`config.mk`:
```
export PLATFORM = asap7
export DESIGN_NAME = enc_frame_sched
export DESIGN_NICKNAME = d
export VERILOG_FILES = /design/src/rtl/enc_frame_sched.sv
export SDC_FILE = /design/constraint.sdc
export NUM_CORES = 1
export LEC_CHECK = 0
export ABC_CLOCK_PERIOD_IN_PS = 470
export BUFFER_PORTS_ARGS = -buffer_cell BUFx2_ASAP7_75t_R
export CAP_MARGIN = 20
export CORE_AREA = 0.8 0.8 8.9 9.1
export CORNER = TC
export DETAILED_ROUTE_END_ITERATION = 7
export DIE_AREA = 0 0 9.7 9.9
export PLACE_DENSITY_LB_ADDON = 0.1
export SYNTH_ARGS = -nofsm -noshare
export SYNTH_HDL_FRONTEND = slang
export SYNTH_SLANG_ARGS = --single-unit
```
`constraint.sdc`:
```
# times in ps, capacitances in fF
create_clock -name clk -period 470 [get_ports clk]
set_input_delay 94 -clock clk [delete_from_list [all_inputs] [get_ports clk]]
set_output_delay 94 -clock clk [all_outputs]
set_load 1 [all_outputs]
```
`src/rtl/enc_frame_sched.sv`:
```
// rtl/enc_frame_sched.sv - two-requester frame scheduler feeding an 8b/10b encoder word stream
// Wraps each granted frame in K28.5/K29.7 and emits K28.5 fillers while idle.
module enc_frame_sched #(
    parameter int MAX_FRAME   = 64,
    parameter int IDLE_PERIOD = 16
) (
    input  logic       clk,
    input  logic       reset,
    input  logic       valid0,
    input  logic       valid1,
    input  logic [7:0] data0,
    input  logic [7:0] data1,
    input  logic       last0,
    input  logic       last1,
    output logic       ready0,
    output logic       ready1,
    input  logic       enc_ready,
    output logic       pushin,
    output logic       startin,
    output logic [8:0] datain,
    output logic [1:0] grant,
    output logic       trunc_err
);

    localparam int CW = $clog2(MAX_FRAME + 1);
    localparam int IW = (IDLE_PERIOD > 1) ? $clog2(IDLE_PERIOD) : 1;
    localparam logic [CW-1:0] LAST_CNT  = CW'(MAX_FRAME - 1);
    localparam logic [IW-1:0] IDLE_LAST = IW'(IDLE_PERIOD - 1);
    localparam logic [8:0]    K28_5     = 9'h1BC;
    localparam logic [8:0]    K29_7     = 9'h1FD;

    typedef enum logic [2:0] {
        S_IDLE,
        S_SOF,
        S_DATA,
        S_EOF,
        S_DROP
    } state_t;

    state_t        state_q;
    logic          owner_q;
    logic          rr_q;
    logic [CW-1:0] byte_cnt_q;
    logic [IW-1:0] idle_cnt_q;
    logic          trunc_q;
    logic          pushin_q;
    logic          startin_q;
    logic [8:0]    datain_q;
    logic          trunc_err_q;

    logic          sel_valid;
    logic [7:0]    sel_data;
    logic          sel_last;
    logic          in_frame;
    logic          take;
    logic          accept;
    logic          pick_d;
    logic [CW-1:0] byte_cnt_d;

    assign sel_valid  = owner_q ? valid1 : valid0;
    assign sel_data   = owner_q ? data1  : data0;
    assign sel_last   = owner_q ? last1  : last0;
    assign in_frame   = (state_q == S_SOF) || (state_q == S_DATA);
    // DROP drains the requester even while the encoder is stalled
    assign take       = (in_frame && enc_ready) || (state_q == S_DROP);
    assign accept     = take && sel_valid;
    assign pick_d     = (valid0 && valid1) ? rr_q : valid1;
    assign byte_cnt_d = byte_cnt_q + CW'(1);

    assign ready0    = take && !owner_q;
    assign ready1    = take && owner_q;
    assign grant     = (state_q == S_IDLE) ? 2'b00 : (owner_q ? 2'b10 : 2'b01);
    assign pushin    = pushin_q;
    assign startin   = startin_q;
    assign datain    = datain_q;
    assign trunc_err = trunc_err_q;

    always_ff @(posedge clk or negedge reset) begin
        if (!reset) begin
            state_q     <= S_IDLE;
            owner_q     <= 1'b0;
            rr_q        <= 1'b0;
            byte_cnt_q  <= '0;
            idle_cnt_q  <= '0;
            trunc_q     <= 1'b0;
            pushin_q    <= 1'b0;
            startin_q   <= 1'b0;
            datain_q    <= 9'h000;
            trunc_err_q <= 1'b0;
        end else begin
            pushin_q    <= 1'b0;
            startin_q   <= 1'b0;
            trunc_err_q <= 1'b0;
            case (state_q)
                S_IDLE: begin
                    if (enc_ready) begin
                        if (valid0 || valid1) begin
                            owner_q    <= pick_d;
                            byte_cnt_q <= '0;
                            idle_cnt_q <= '0;
                            trunc_q    <= 1'b0;
                            pushin_q   <= 1'b1;
                            startin_q  <= 1'b1;
                            datain_q   <= K28_5;
                            state_q    <= S_SOF;
                        end else if (idle_cnt_q == IDLE_LAST) begin
                            idle_cnt_q <= '0;
                            pushin_q   <= 1'b1;
                            datain_q   <= K28_5;
                        end else begin
                            idle_cnt_q <= idle_cnt_q + IW'(1);
                        end
                    end
                end
                S_SOF, S_DATA: begin
                    if (accept) begin
                        byte_cnt_q <= byte_cnt_d;
                        pushin_q   <= 1'b1;
                        datain_q   <= {1'b0, sel_data};
                        state_q    <= S_DATA;
                        // a last flag on the final permitted byte is a clean end
                        if (sel_last) begin
                            state_q <= S_EOF;
                        end else if (byte_cnt_q == LAST_CNT) begin
                            state_q <= S_EOF;
                            trunc_q <= 1'b1;
                        end
                    end
                end
                S_EOF: begin
                    if (enc_ready) begin
                        pushin_q    <= 1'b1;
                        datain_q    <= K29_7;
                        rr_q        <= !owner_q;
                        trunc_err_q <= trunc_q;
                        trunc_q     <= 1'b0;
                        state_q     <= trunc_q ? S_DROP : S_IDLE;
                    end
                end
                S_DROP: begin
                    if (accept && sel_last) begin
                        state_q <= S_IDLE;
                    end
                end
                default: state_q <= S_IDLE;
            endcase
        end
    end

endmodule
```
## After elaboration in Yosys (flattened, before gate mapping)

Cells that the tools add are included.

| operators by class | value |
|---|---|
| add/sub/neg operators | 2 |
| eq/ne operators | 14 |
| muxes and demuxes | 45 |
| reductions and logical operators | 21 |

Operators by type and width:

| operator | count |
|---|---|
| 2-to-1 mux 9 bit | 5 |
| case mux 9 bit (3 select lines) | 1 |
| 2-to-1 mux 1 bit | 21 |
| 2-to-1 mux 7 bit | 3 |
| 2-to-1 mux 3 bit | 6 |
| case mux 7 bit (2 select lines) | 1 |
| case mux 3 bit (4 select lines) | 1 |
| inequality test 2 bit, second input constant | 5 |
| AND reduction 5 bit | 2 |
| 2-to-1 mux 4 bit | 2 |
| 2-to-1 mux 8 bit | 1 |
| adder 7 x 1 -> 7 bit, second input constant | 1 |
| == test 7 x 6 -> 1 bit, second input constant | 1 |
| AND reduction 7 bit | 1 |
| == test 3 x 2 -> 1 bit, second input constant | 2 |
| logical AND 1 bit | 6 |
| case mux 1 bit (3 select lines) | 2 |
| adder 4 x 1 -> 4 bit, second input constant | 1 |
| == test 4 bit, second input constant | 1 |
| 2-to-1 mux 2 bit | 2 |
| inequality test 2 x 1 -> 1 bit, second input constant | 2 |
| AND reduction 2 bit | 2 |
| AND reduction 4 bit | 1 |
| == test 3 x 1 -> 1 bit, second input constant | 1 |
| 9 further kinds | 11 |

| word-level totals | value |
|---|---|
| register bits | 29 |
| bits of input ports | 23 |
| output and inout bits | 16 |

## Logic depth before layout (Yosys ltp)

Gate-level depths: netlist of the first run.

| depth | value |
|---|---|
| depth after elaboration | 8 |
| mapped depth | 8 |

## Worst setup path after synthesis of the first run

Ideal clock, no wire load.

| timing | value |
|---|---|
| path type | input-to-output |
| from | in enc_ready |
| to | out ready0 |
| data arrival time | 194.0 ps |
| data required time | 376.0 ps |
| slack | 182.0 ps |
| cell stages on the path | 4 |
| buffers on the path | 1 |
| cell sequence | BUFx2 AND4x1 OR3x1 AND2x2 |

| between the ends | value |
|---|---|
| longest elaborated chain between the ends | 3 |

Ends and longest elaborated chain:

| what | RTL line | RTL |
|---|---|---|
| start, declared | 17 | `input logic enc_ready,` |
| logical AND 1 bit | 65 | `assign take = (in_frame && enc_ready) \|\| (state_q == S_DROP);` |
| logical OR 1 bit | 65 |  |
| logical AND 1 bit | 70 | `assign ready0 = take && !owner_q;` |
| end, declared | 15 | `output logic ready0,` |

No other way between the ends.

## Worst setup path in the final report of the first run

| timing | value |
|---|---|
| from | reg state_q[1] |
| to | out ready1 |

| between the ends | value |
|---|---|
| longest elaborated chain between the ends | 5 |

Ends and longest elaborated chain:

| what | RTL line | RTL |
|---|---|---|
| start, declared | 40 | `state_t state_q;` |
| start signal, assigned | 137 | `state_q <= trunc_q ? S_DROP : S_IDLE;` |
| == test 3 x 1 -> 1 bit or == test 3 x 2 -> 1 bit (tied branches) | 63 | `assign in_frame = (state_q == S_SOF) \|\| (state_q == S_DATA);` |
| logical OR 1 bit | 63 |  |
| logical AND 1 bit | 65 |  |
| logical OR 1 bit (*) | 65 |  |
| logical AND 1 bit (*) | 71 | `assign ready1 = take && owner_q;` |
| end, declared | 16 | `output logic ready1,` |

Mark *: on every way between the ends. The rest lies on a longest branch, timed or not.

==> summary.md, run 1 <==
| Metric | Value |
|---|---|
| Run status | finished clean |
| Seq cells post-synth | 29 |
| Post-synth top area share | about 43% |
| Worst EP required | 376 ps |
| CP endpoint | ready1 |
| Headroom to the max-slew limit | between 50% and 60% |
| RePlAce Congestion | between 0.5 and 0.6 |
| Setup TNS | 0 ps |
| Adder-cell share of the synthesized area | around 1.0% |
| Crit-path cells | INVx1, AND4x1, OR3x1, AND2x2, BUFx2 |
| Vias per cell | around 5.8 |
| Die Height | between 9 and 10 um |
| Crit. End Element | primary output |
| Top Ports | 39 |
| Simple-gate area share of the yosys netlist | roughly 22% |
| Synth area leader | DFFASRHQNx1 |
| Initial Util | between 30% and 40% |
| Fillers | ~400 |
| Max VDD drop | ~2200 uV |
| Grt ovf | 0 |
| Share of cells above drive strength 1 | a little over a third |
| Final worst slack | between 100 and 150 ps |
| XOR/XNOR share of the synthesized area | less than 1% |
| R2R setup slack | between 150 and 200 ps |
| Site Rows | 30 |
| Global Route Usage Sum | between 6 and 7% |
| Unrepaired setup endpoints after global routing | false |
| Via count | approximately 1800 |
| Dominant synthesized flop cell | DFFASRHQNx1 |
| Synth unique cells | 30 |
| H-tree levels | 2 |
| Pre-CTS WS | roughly 150 ps |
| Antenna Nets Post-Route | 0 |
| FF-to-FF Start | state_q[2]$_DFFE_PN0P_ |
| Root Driver | BUFx2 |
| Post-DP HPWL | between 300 and 400 um |
| Ys async rst share | between 90% and 100% |
| Setup crit start kind | flop |
| # resized after CTS | 0 |
| 1st-iter DRT viols | 27 |
| DRC Markers | 0 |
| Crit Path Max Fanout | 8 |
| Die X | a little under 10 um |
| Most numerous cell in the Yosys netlist | DFFASRHQNx1 |
| Non-Filler Instances | around 310 |
| Final hold violations | 0 |
| Syn Std Cell Area | 25.4 um2 |
| WP buf/inv | 2 |
| Cell area power density | around 12000 nW/um2 |
| Worst-path clk slew | ~27 ps |
| Max clock buf depth | 2 |
| Worst path max stage delay | a little under 90 ps |
| Postcts setup bufs | 0 |
| Fin Hold WS | between 50 and 60 ps |
| Crit. Startpoint | state_q[1]$_DFFE_PN0P_ |
| Top cells by instance count after synthesis | DFFASRHQNx1, INVx1, AO21x1 |
| Hold_buf cts | 0 |
| Num CTS Buffers | 5 |
| Tightest Pin Transition | roughly 130 ps |
| Avg WL per Cell | between 1 and 1.5 um |
| Worst Setup Path Type | flop to primary output |
| Mapped Cells | 190 |
| Dpl cells | roughly 310 |
| Largest net degree at the start of global routing | 30 |
| Crit-path slowest cell | DFFASRHQNx1 |
| Crit path DAT | about 270 ps |
| Post-route minimum period | approximately 360 ps |
| Yosys warns | 1 |
| Largest family of logic cells by synthesized area | compound AO/OA/AOI/OAI gates |
| Clk sinks | 29 |
| First-pass DRT Iterations | 2 |
| Final period util | between 70 and 80% |
| Nets | ~280 |
| Die area | between 90 and 100 um2 |
| Worst-Skew Late Latency | approximately 50 ps |
| Drt total wl | 467 um |
| Largest cells by area after synthesis | DFFASRHQNx1, AO21x1, AND2x2 |
| Worst path top cell family by delay | flip-flops |
| R2R depth | 5 |
| Lkg Pwr | 20.3 nW |
| Vias in the first global route | between 1500 and 2000 |
| Port buffer count | 38 |
| Reg-to-Reg End | datain[3]$_DFFE_PN0P_ |
| Max-cap violations | 0 |
| Final setup fails | 0 |
| CP Depth | 5 |
| Max Clock Freq | roughly 2700 MHz |
| Core Util, Final | 47.4% |
| Area growth from synthesis to layout | 21.5% |
| ANT cells | 0 |
| Global-route wire length before repair | around 770 um |
| Hold/Removal Path Class | flop to flop |
| CTS tree | built |
| Fin Clk Skew | 4.20 ps |
| Compound-Gate Fraction of Synth Area | between 20% and 30% |
| Final slew viol count | 0 |
| Core ar. | approximately 65 um2 |
| Sequential element share of the synthesized area | 43.2% |
| Syn Area/Cell | between 0.1 and 0.15 um2 |
[worst min path at each step]
| stage | to | depth (start not counted) | slack, ps | start |
|---|---|---|---|---|
| after floorplan | trunc_q$_DFFE_PN0P_ | 1 | 58 | trunc_q$_DFFE_PN0P_ |
| after global placement | trunc_q$_DFFE_PN0P_ | 1 | 60 | trunc_q$_DFFE_PN0P_ |
| after global routing | trunc_q$_DFFE_PN0P_ | 1 | 61 | trunc_q$_DFFE_PN0P_ |
| after CTS | trunc_q$_DFFE_PN0P_ | 1 | 60 | trunc_q$_DFFE_PN0P_ |
| final | trunc_q$_DFFE_PN0P_ | 1 | 59 | trunc_q$_DFFE_PN0P_ |
| after detailed placement | trunc_q$_DFFE_PN0P_ | 1 | 60 | trunc_q$_DFFE_PN0P_ |
[worst reg2reg max path: stages, from the launching register on]
cell         delay (ps)
DFFASRHQNx1          98
AND3x2               50
OA211x2              47
OR3x2                44
INVx5                17
OA22x2               25
[cell type report]
| cell class | count | area (um2) | area share (%) |
|---|---|---|---|
| Clock buffer | 7 | 0.612 | 1.98 |
| Tie cell | 29 | 1.27 | 4.10 |
| Sequential cell | 29 | 11.0 | 35.6 |
| Multi-Input combinational cell | 123 | 12.2 | 39.4 |
| Tap cell | 60 | 1.75 | 5.66 |
| Timing Repair Buffer | 39 | 2.86 | 9.25 |
| Inverter | 27 | 1.24 | 4.01 |
[cells in the final DEF (no fill, tap or decap), types with 5 or more instances in the layout]
cell and count:
AND2x2 15, AND3x1 6, AO21x1 22, BUFx2 44, DFFASRHQNx1 29, INVx1 26, NAND2x1 15, NOR2x1 7
OA21x2 11, OA22x2 5, OAI21x1 7, OR3x1 9, TIEHIx1 29
[metal layers]
layer,GRT usage (%),part of all wire [%],up-vias,wire [um]
M1,-,-,730,-
M2,14.1,42,990,198
M3,12.1,47,82,220
M4,2.44,6.2,23,29
M5,2.32,3.9,0,18
M6,0,0,0,0
M7,0,0,-,0
[stage by stage]
step                      power, W  cell area (um2)
after floorplan           0.000300             26.7
after global placement    0.000324             30.3
after detailed placement  0.000325             30.3
after CTS                 0.000368             30.9
after global routing      0.000383             30.9
final                     0.000365             30.9
[registers in the layout (all words and copies together) (netlist names)]
signal	flops
trunc_err	1
datain	9
rr_q	1
startin	1
trunc_q	1
idle_cnt_q	4
owner_q	1
byte_cnt_q	7
state_q	3
pushin	1
[cells by family (layout without fill, tap and decap cells)]
family,count (synthesis),count (layout)
AND/OR/NAND/NOR,63,63
AO/OA/AOI/OAI,57,57
buffers and inverters,37,73
flip-flops,29,29
adder cells (fa/ha/maj),2,2
other,1,29
XOR/XNOR,1,1
[where the power goes]
part	total [W]	leakage (nW)	internal, W	switching [W]
Sequential	0.000120	4.86	0.0000976	0.0000219
Combinational	0.000201	14.8	0.0000996	0.000102
Clock	0.0000435	0.648	0.0000200	0.0000235
Total	0.000365	20.3	0.000217	0.000147
Note: power is estimated with default switching activity, not from simulation.
==> run 2, diff against run 1 <==
- ABC_AREA: not set -> 1
- ABC_CLOCK_PERIOD_IN_PS: 470 -> 350
- CORE_AREA: 0.8 0.8 8.9 9.1 -> 0.8 0.8 9.4 9.6
- DIE_AREA: 0 0 9.7 9.9 -> 0 0 10.2 10.4
- clock period: 470 -> 350 ps (I/O delays scaled with it)
==> summary.md, run 2 <==
| Metric | Value |
|---|---|
| Fin Clk Skew | about 5.4 ps |
| Cell area power density | approximately 16000 nW/um2 |
| Initial Util | a little under two fifths |
| Final hold violations | 0 |
| Final instance area | 36.0 um2 |
| FF+latch area | approximately 11 um2 |
| Port buffer count | 38 |
| Syn Std Cell Area | about 28 um2 |
| Max reg flops | 9 |
| Yosys warns | 1 |
| Lkg Pwr | 25.8 nW |
| Nets | 315 |
| Seq cells post-synth | 29 |
| Run status | finished clean |
| Final slew viol count | 0 |
| Dominant synthesized flop cell | DFFASRHQNx1 |
| Synth area leader | DFFASRHQNx1 |
| Sequential element share of the synthesized area | between 30% and 40% |
| Worst-Skew Late Latency | between 50 and 60 ps |
| Pre-CTS WS | roughly 22 ps |
| Max Clock Freq | around 3000 MHz |
| Max-cap violations | 0 |
| Die X | 10.2 um |
| Root Driver | BUFx2 |
| Avg WL per Cell | around 1.6 um |
| Crit path DAT | between 200 and 300 ps |
| Largest cells by area after synthesis | DFFASRHQNx1, AOI21x1, NAND2x1 |
| Global-route wire length before repair | 898 um |
| Adder-cell share of the synthesized area | 0% |
| Compound-Gate Fraction of Synth Area | roughly 22% |
| Post-DP HPWL | between 400 and 500 um |
| Via count | between 1500 and 2000 |
| RePlAce Congestion | 0.528 |
| M4 WL | ~40 um |
| Worst-path clk slew | about 32 ps |
| Ys async rst share | 100% |
| Antenna Nets Post-Route | 0 |
| Vias per cell | roughly 5.6 |
| First-pass DRT Iterations | 2 |
| H-tree levels | 2 |
| Top Ports | 39 |
| Final Power | about 0.00058 W |
| Post-route minimum period | roughly 340 ps |
| Final worst slack | around 12 ps |
| Final period util | a little over nine tenths |
| Num CTS Buffers | 5 |
| Crit Path Max Fanout | 3 |
| # resized after CTS | 0 |
| 1st-iter DRT viols | 47 |
| Mapped Cells | about 210 |
| Largest family of logic cells by synthesized area | simple AND/OR/NAND/NOR gates |
| Grt ovf | 0 |
| Area growth from synthesis to layout | 27.2% |
| Die area | ~110 um2 |
| Clk sinks | 29 |
| Largest net degree at the start of global routing | 30 |
| XOR/XNOR share of the synthesized area | approximately 1.7% |
| Most common cell after layout, fill and taps aside | BUFx2 |
| M3 WL post-DR | between 200 and 300 um |
| Synth unique cells | 30 |
| CTS tree | built |
| Headroom to the max-slew limit | between 50% and 60% |
| Max clock buf depth | 2 |
| ANT cells | 0 |
| Die Height | ~10 um |
| Top cells by instance count after synthesis | INVx1, DFFASRHQNx1, NAND2x1 |
| Crit. End Element | primary output |
| Global Route Usage Sum | under 10% |
| Drt total wl | 555 um |
| Worst Setup Path Type | flop to primary output |
| Syn Area/Cell | about 0.14 um2 |
| DRC Markers | 0 |
| Commonest cells after routing, fill and taps aside | BUFx2, INVx1, DFFASRHQNx1, TIEHIx1, NAND2x1 |
| Simple-gate area share of the yosys netlist | a little under 30% |
| Worst EP required | roughly 280 ps |
| Final setup fails | 0 |
| Hold/Removal Path Class | primary input to async pin |
| Site Rows | 32 |
| Placed inst area | approximately 34 um2 |
| Fillers | between 400 and 500 |
| Setup crit start kind | flop |
| Vias in the first global route | 1903 |
| Max VDD drop | about 3300 uV |
| Tightest Pin Transition | between 100 and 150 ps |
| M2 Routed Length | roughly 230 um |
| Area of the multi-input gates | around 15 um2 |
| Share of cells above drive strength 1 | 36.2% |
| Post-synth top area share | between 30 and 40% |
| Most numerous cell in the Yosys netlist | INVx1 |
| Highest routed layer | M5 |
| Core ar. | 74.2 um2 |
run 2: changes by cell type in the layout (fill, tap and decap cells not counted), moves of 7 or more:
cell / before / now
INVx1: 26 / 33
AO21x1: 22 / 12
NOR2x1: 7 / 16
OR3x1: 9 / 2
AOI21x1: 4 / 16
BUFx3: 1 / 14
run 2: routing by layer:
metal,vias to the layer above,GRT usage (%)
M5,0,1.84
M4,28,1.97
M3,79,13.7
M2,1088,15.4
M7,-,0
M1,801,-
M6,0,0
run 2: metrics by stage:
stage	instances	utilization, %	setup TNS (ps)	hold WS (ps)
2_1_floorplan	236	-	0	48.8
6_report	357	48.6	0	35.0
4_1_cts	351	47.9	0	35.9
3_3_place_gp	341	46.4	0	56.6
3_5_place_dp	341	46.4	0	57.1
5_1_grt	357	48.6	-1.40	35.3
run 2: worst max-delay path, stage by stage, from the launching register on:
cell and delay [ps]:
DFFASRHQNx1 85, BUFx3 32, AOI21x1 25, NAND3x2 15, NAND2x1 18, AND2x2 23, BUFx2 18
run 2: where the power goes:
| group | total (W) | switching [W] | internal [W] |
|---|---|---|---|
| Sequential | 0.000162 | 0.0000305 | 0.000132 |
| Combinational | 0.000333 | 0.000191 | 0.000143 |
| Clock | 0.0000809 | 0.0000355 | 0.0000454 |
| Total | 0.000577 | 0.000257 | 0.000320 |
run 2: final timing paths:
| check | startpoint | to | slack, ps | cells past startpoint |
|---|---|---|---|---|
| max in group asynchronous | reset | datain[4]$_DFFE_PN0P_ | 281 | 1 |
| hold reg to reg | datain[1]$_DFFE_PN0P_ | datain[1]$_DFFE_PN0P_ | 56 | 1 |
| setup / recovery | state_q[0]$_DFFE_PN0P_ | ready1 | 12 | 6 |
| setup reg to reg | state_q[1]$_DFFE_PN0P_ | byte_cnt_q[2]$_DFFE_PN0P_ | 18 | 9 |
| min in group clk | data1[4] | datain[4]$_DFFE_PN0P_ | 40 | 3 |
| hold / removal | reset | trunc_q$_DFFE_PN0P_ | 35 | 1 |
run 2: cell families (layout without fill, tap and decap cells):
| family | after synthesis | after routing |
|---|---|---|
| AOI/OAI and AO/OA | 55 | 55 |
| xor gates and xnor gates | 3 | 3 |
| DFF | 29 | 29 |
| and+or+nand+nor | 76 | 76 |
| other | 1 | 29 |
| buffers and inverters | 44 | 101 |
run 2: layout make-up:
| type | instances | area share, % |
|---|---|---|
| tie cells | 29 | 3.52 |
| flip-flops and latches | 29 | 30.5 |
| well taps | 64 | 5.18 |
| clock buffers | 8 | 2.55 |
| repair buffers | 52 | 11.1 |
| multi-input cells | 134 | 41.6 |
| inverters | 41 | 5.54 |
run 2: what timing repair did:
| item | 4_1_cts | 5_1_grt |
|---|---|---|
| hold buffers | 0 | 0 |
| hold endpoints to repair | 0 | 0 |
| pin swaps | 0 | 4 |
| setup buffers | 2 | 6 |
| setup endpoints to repair | 1 | 2 |
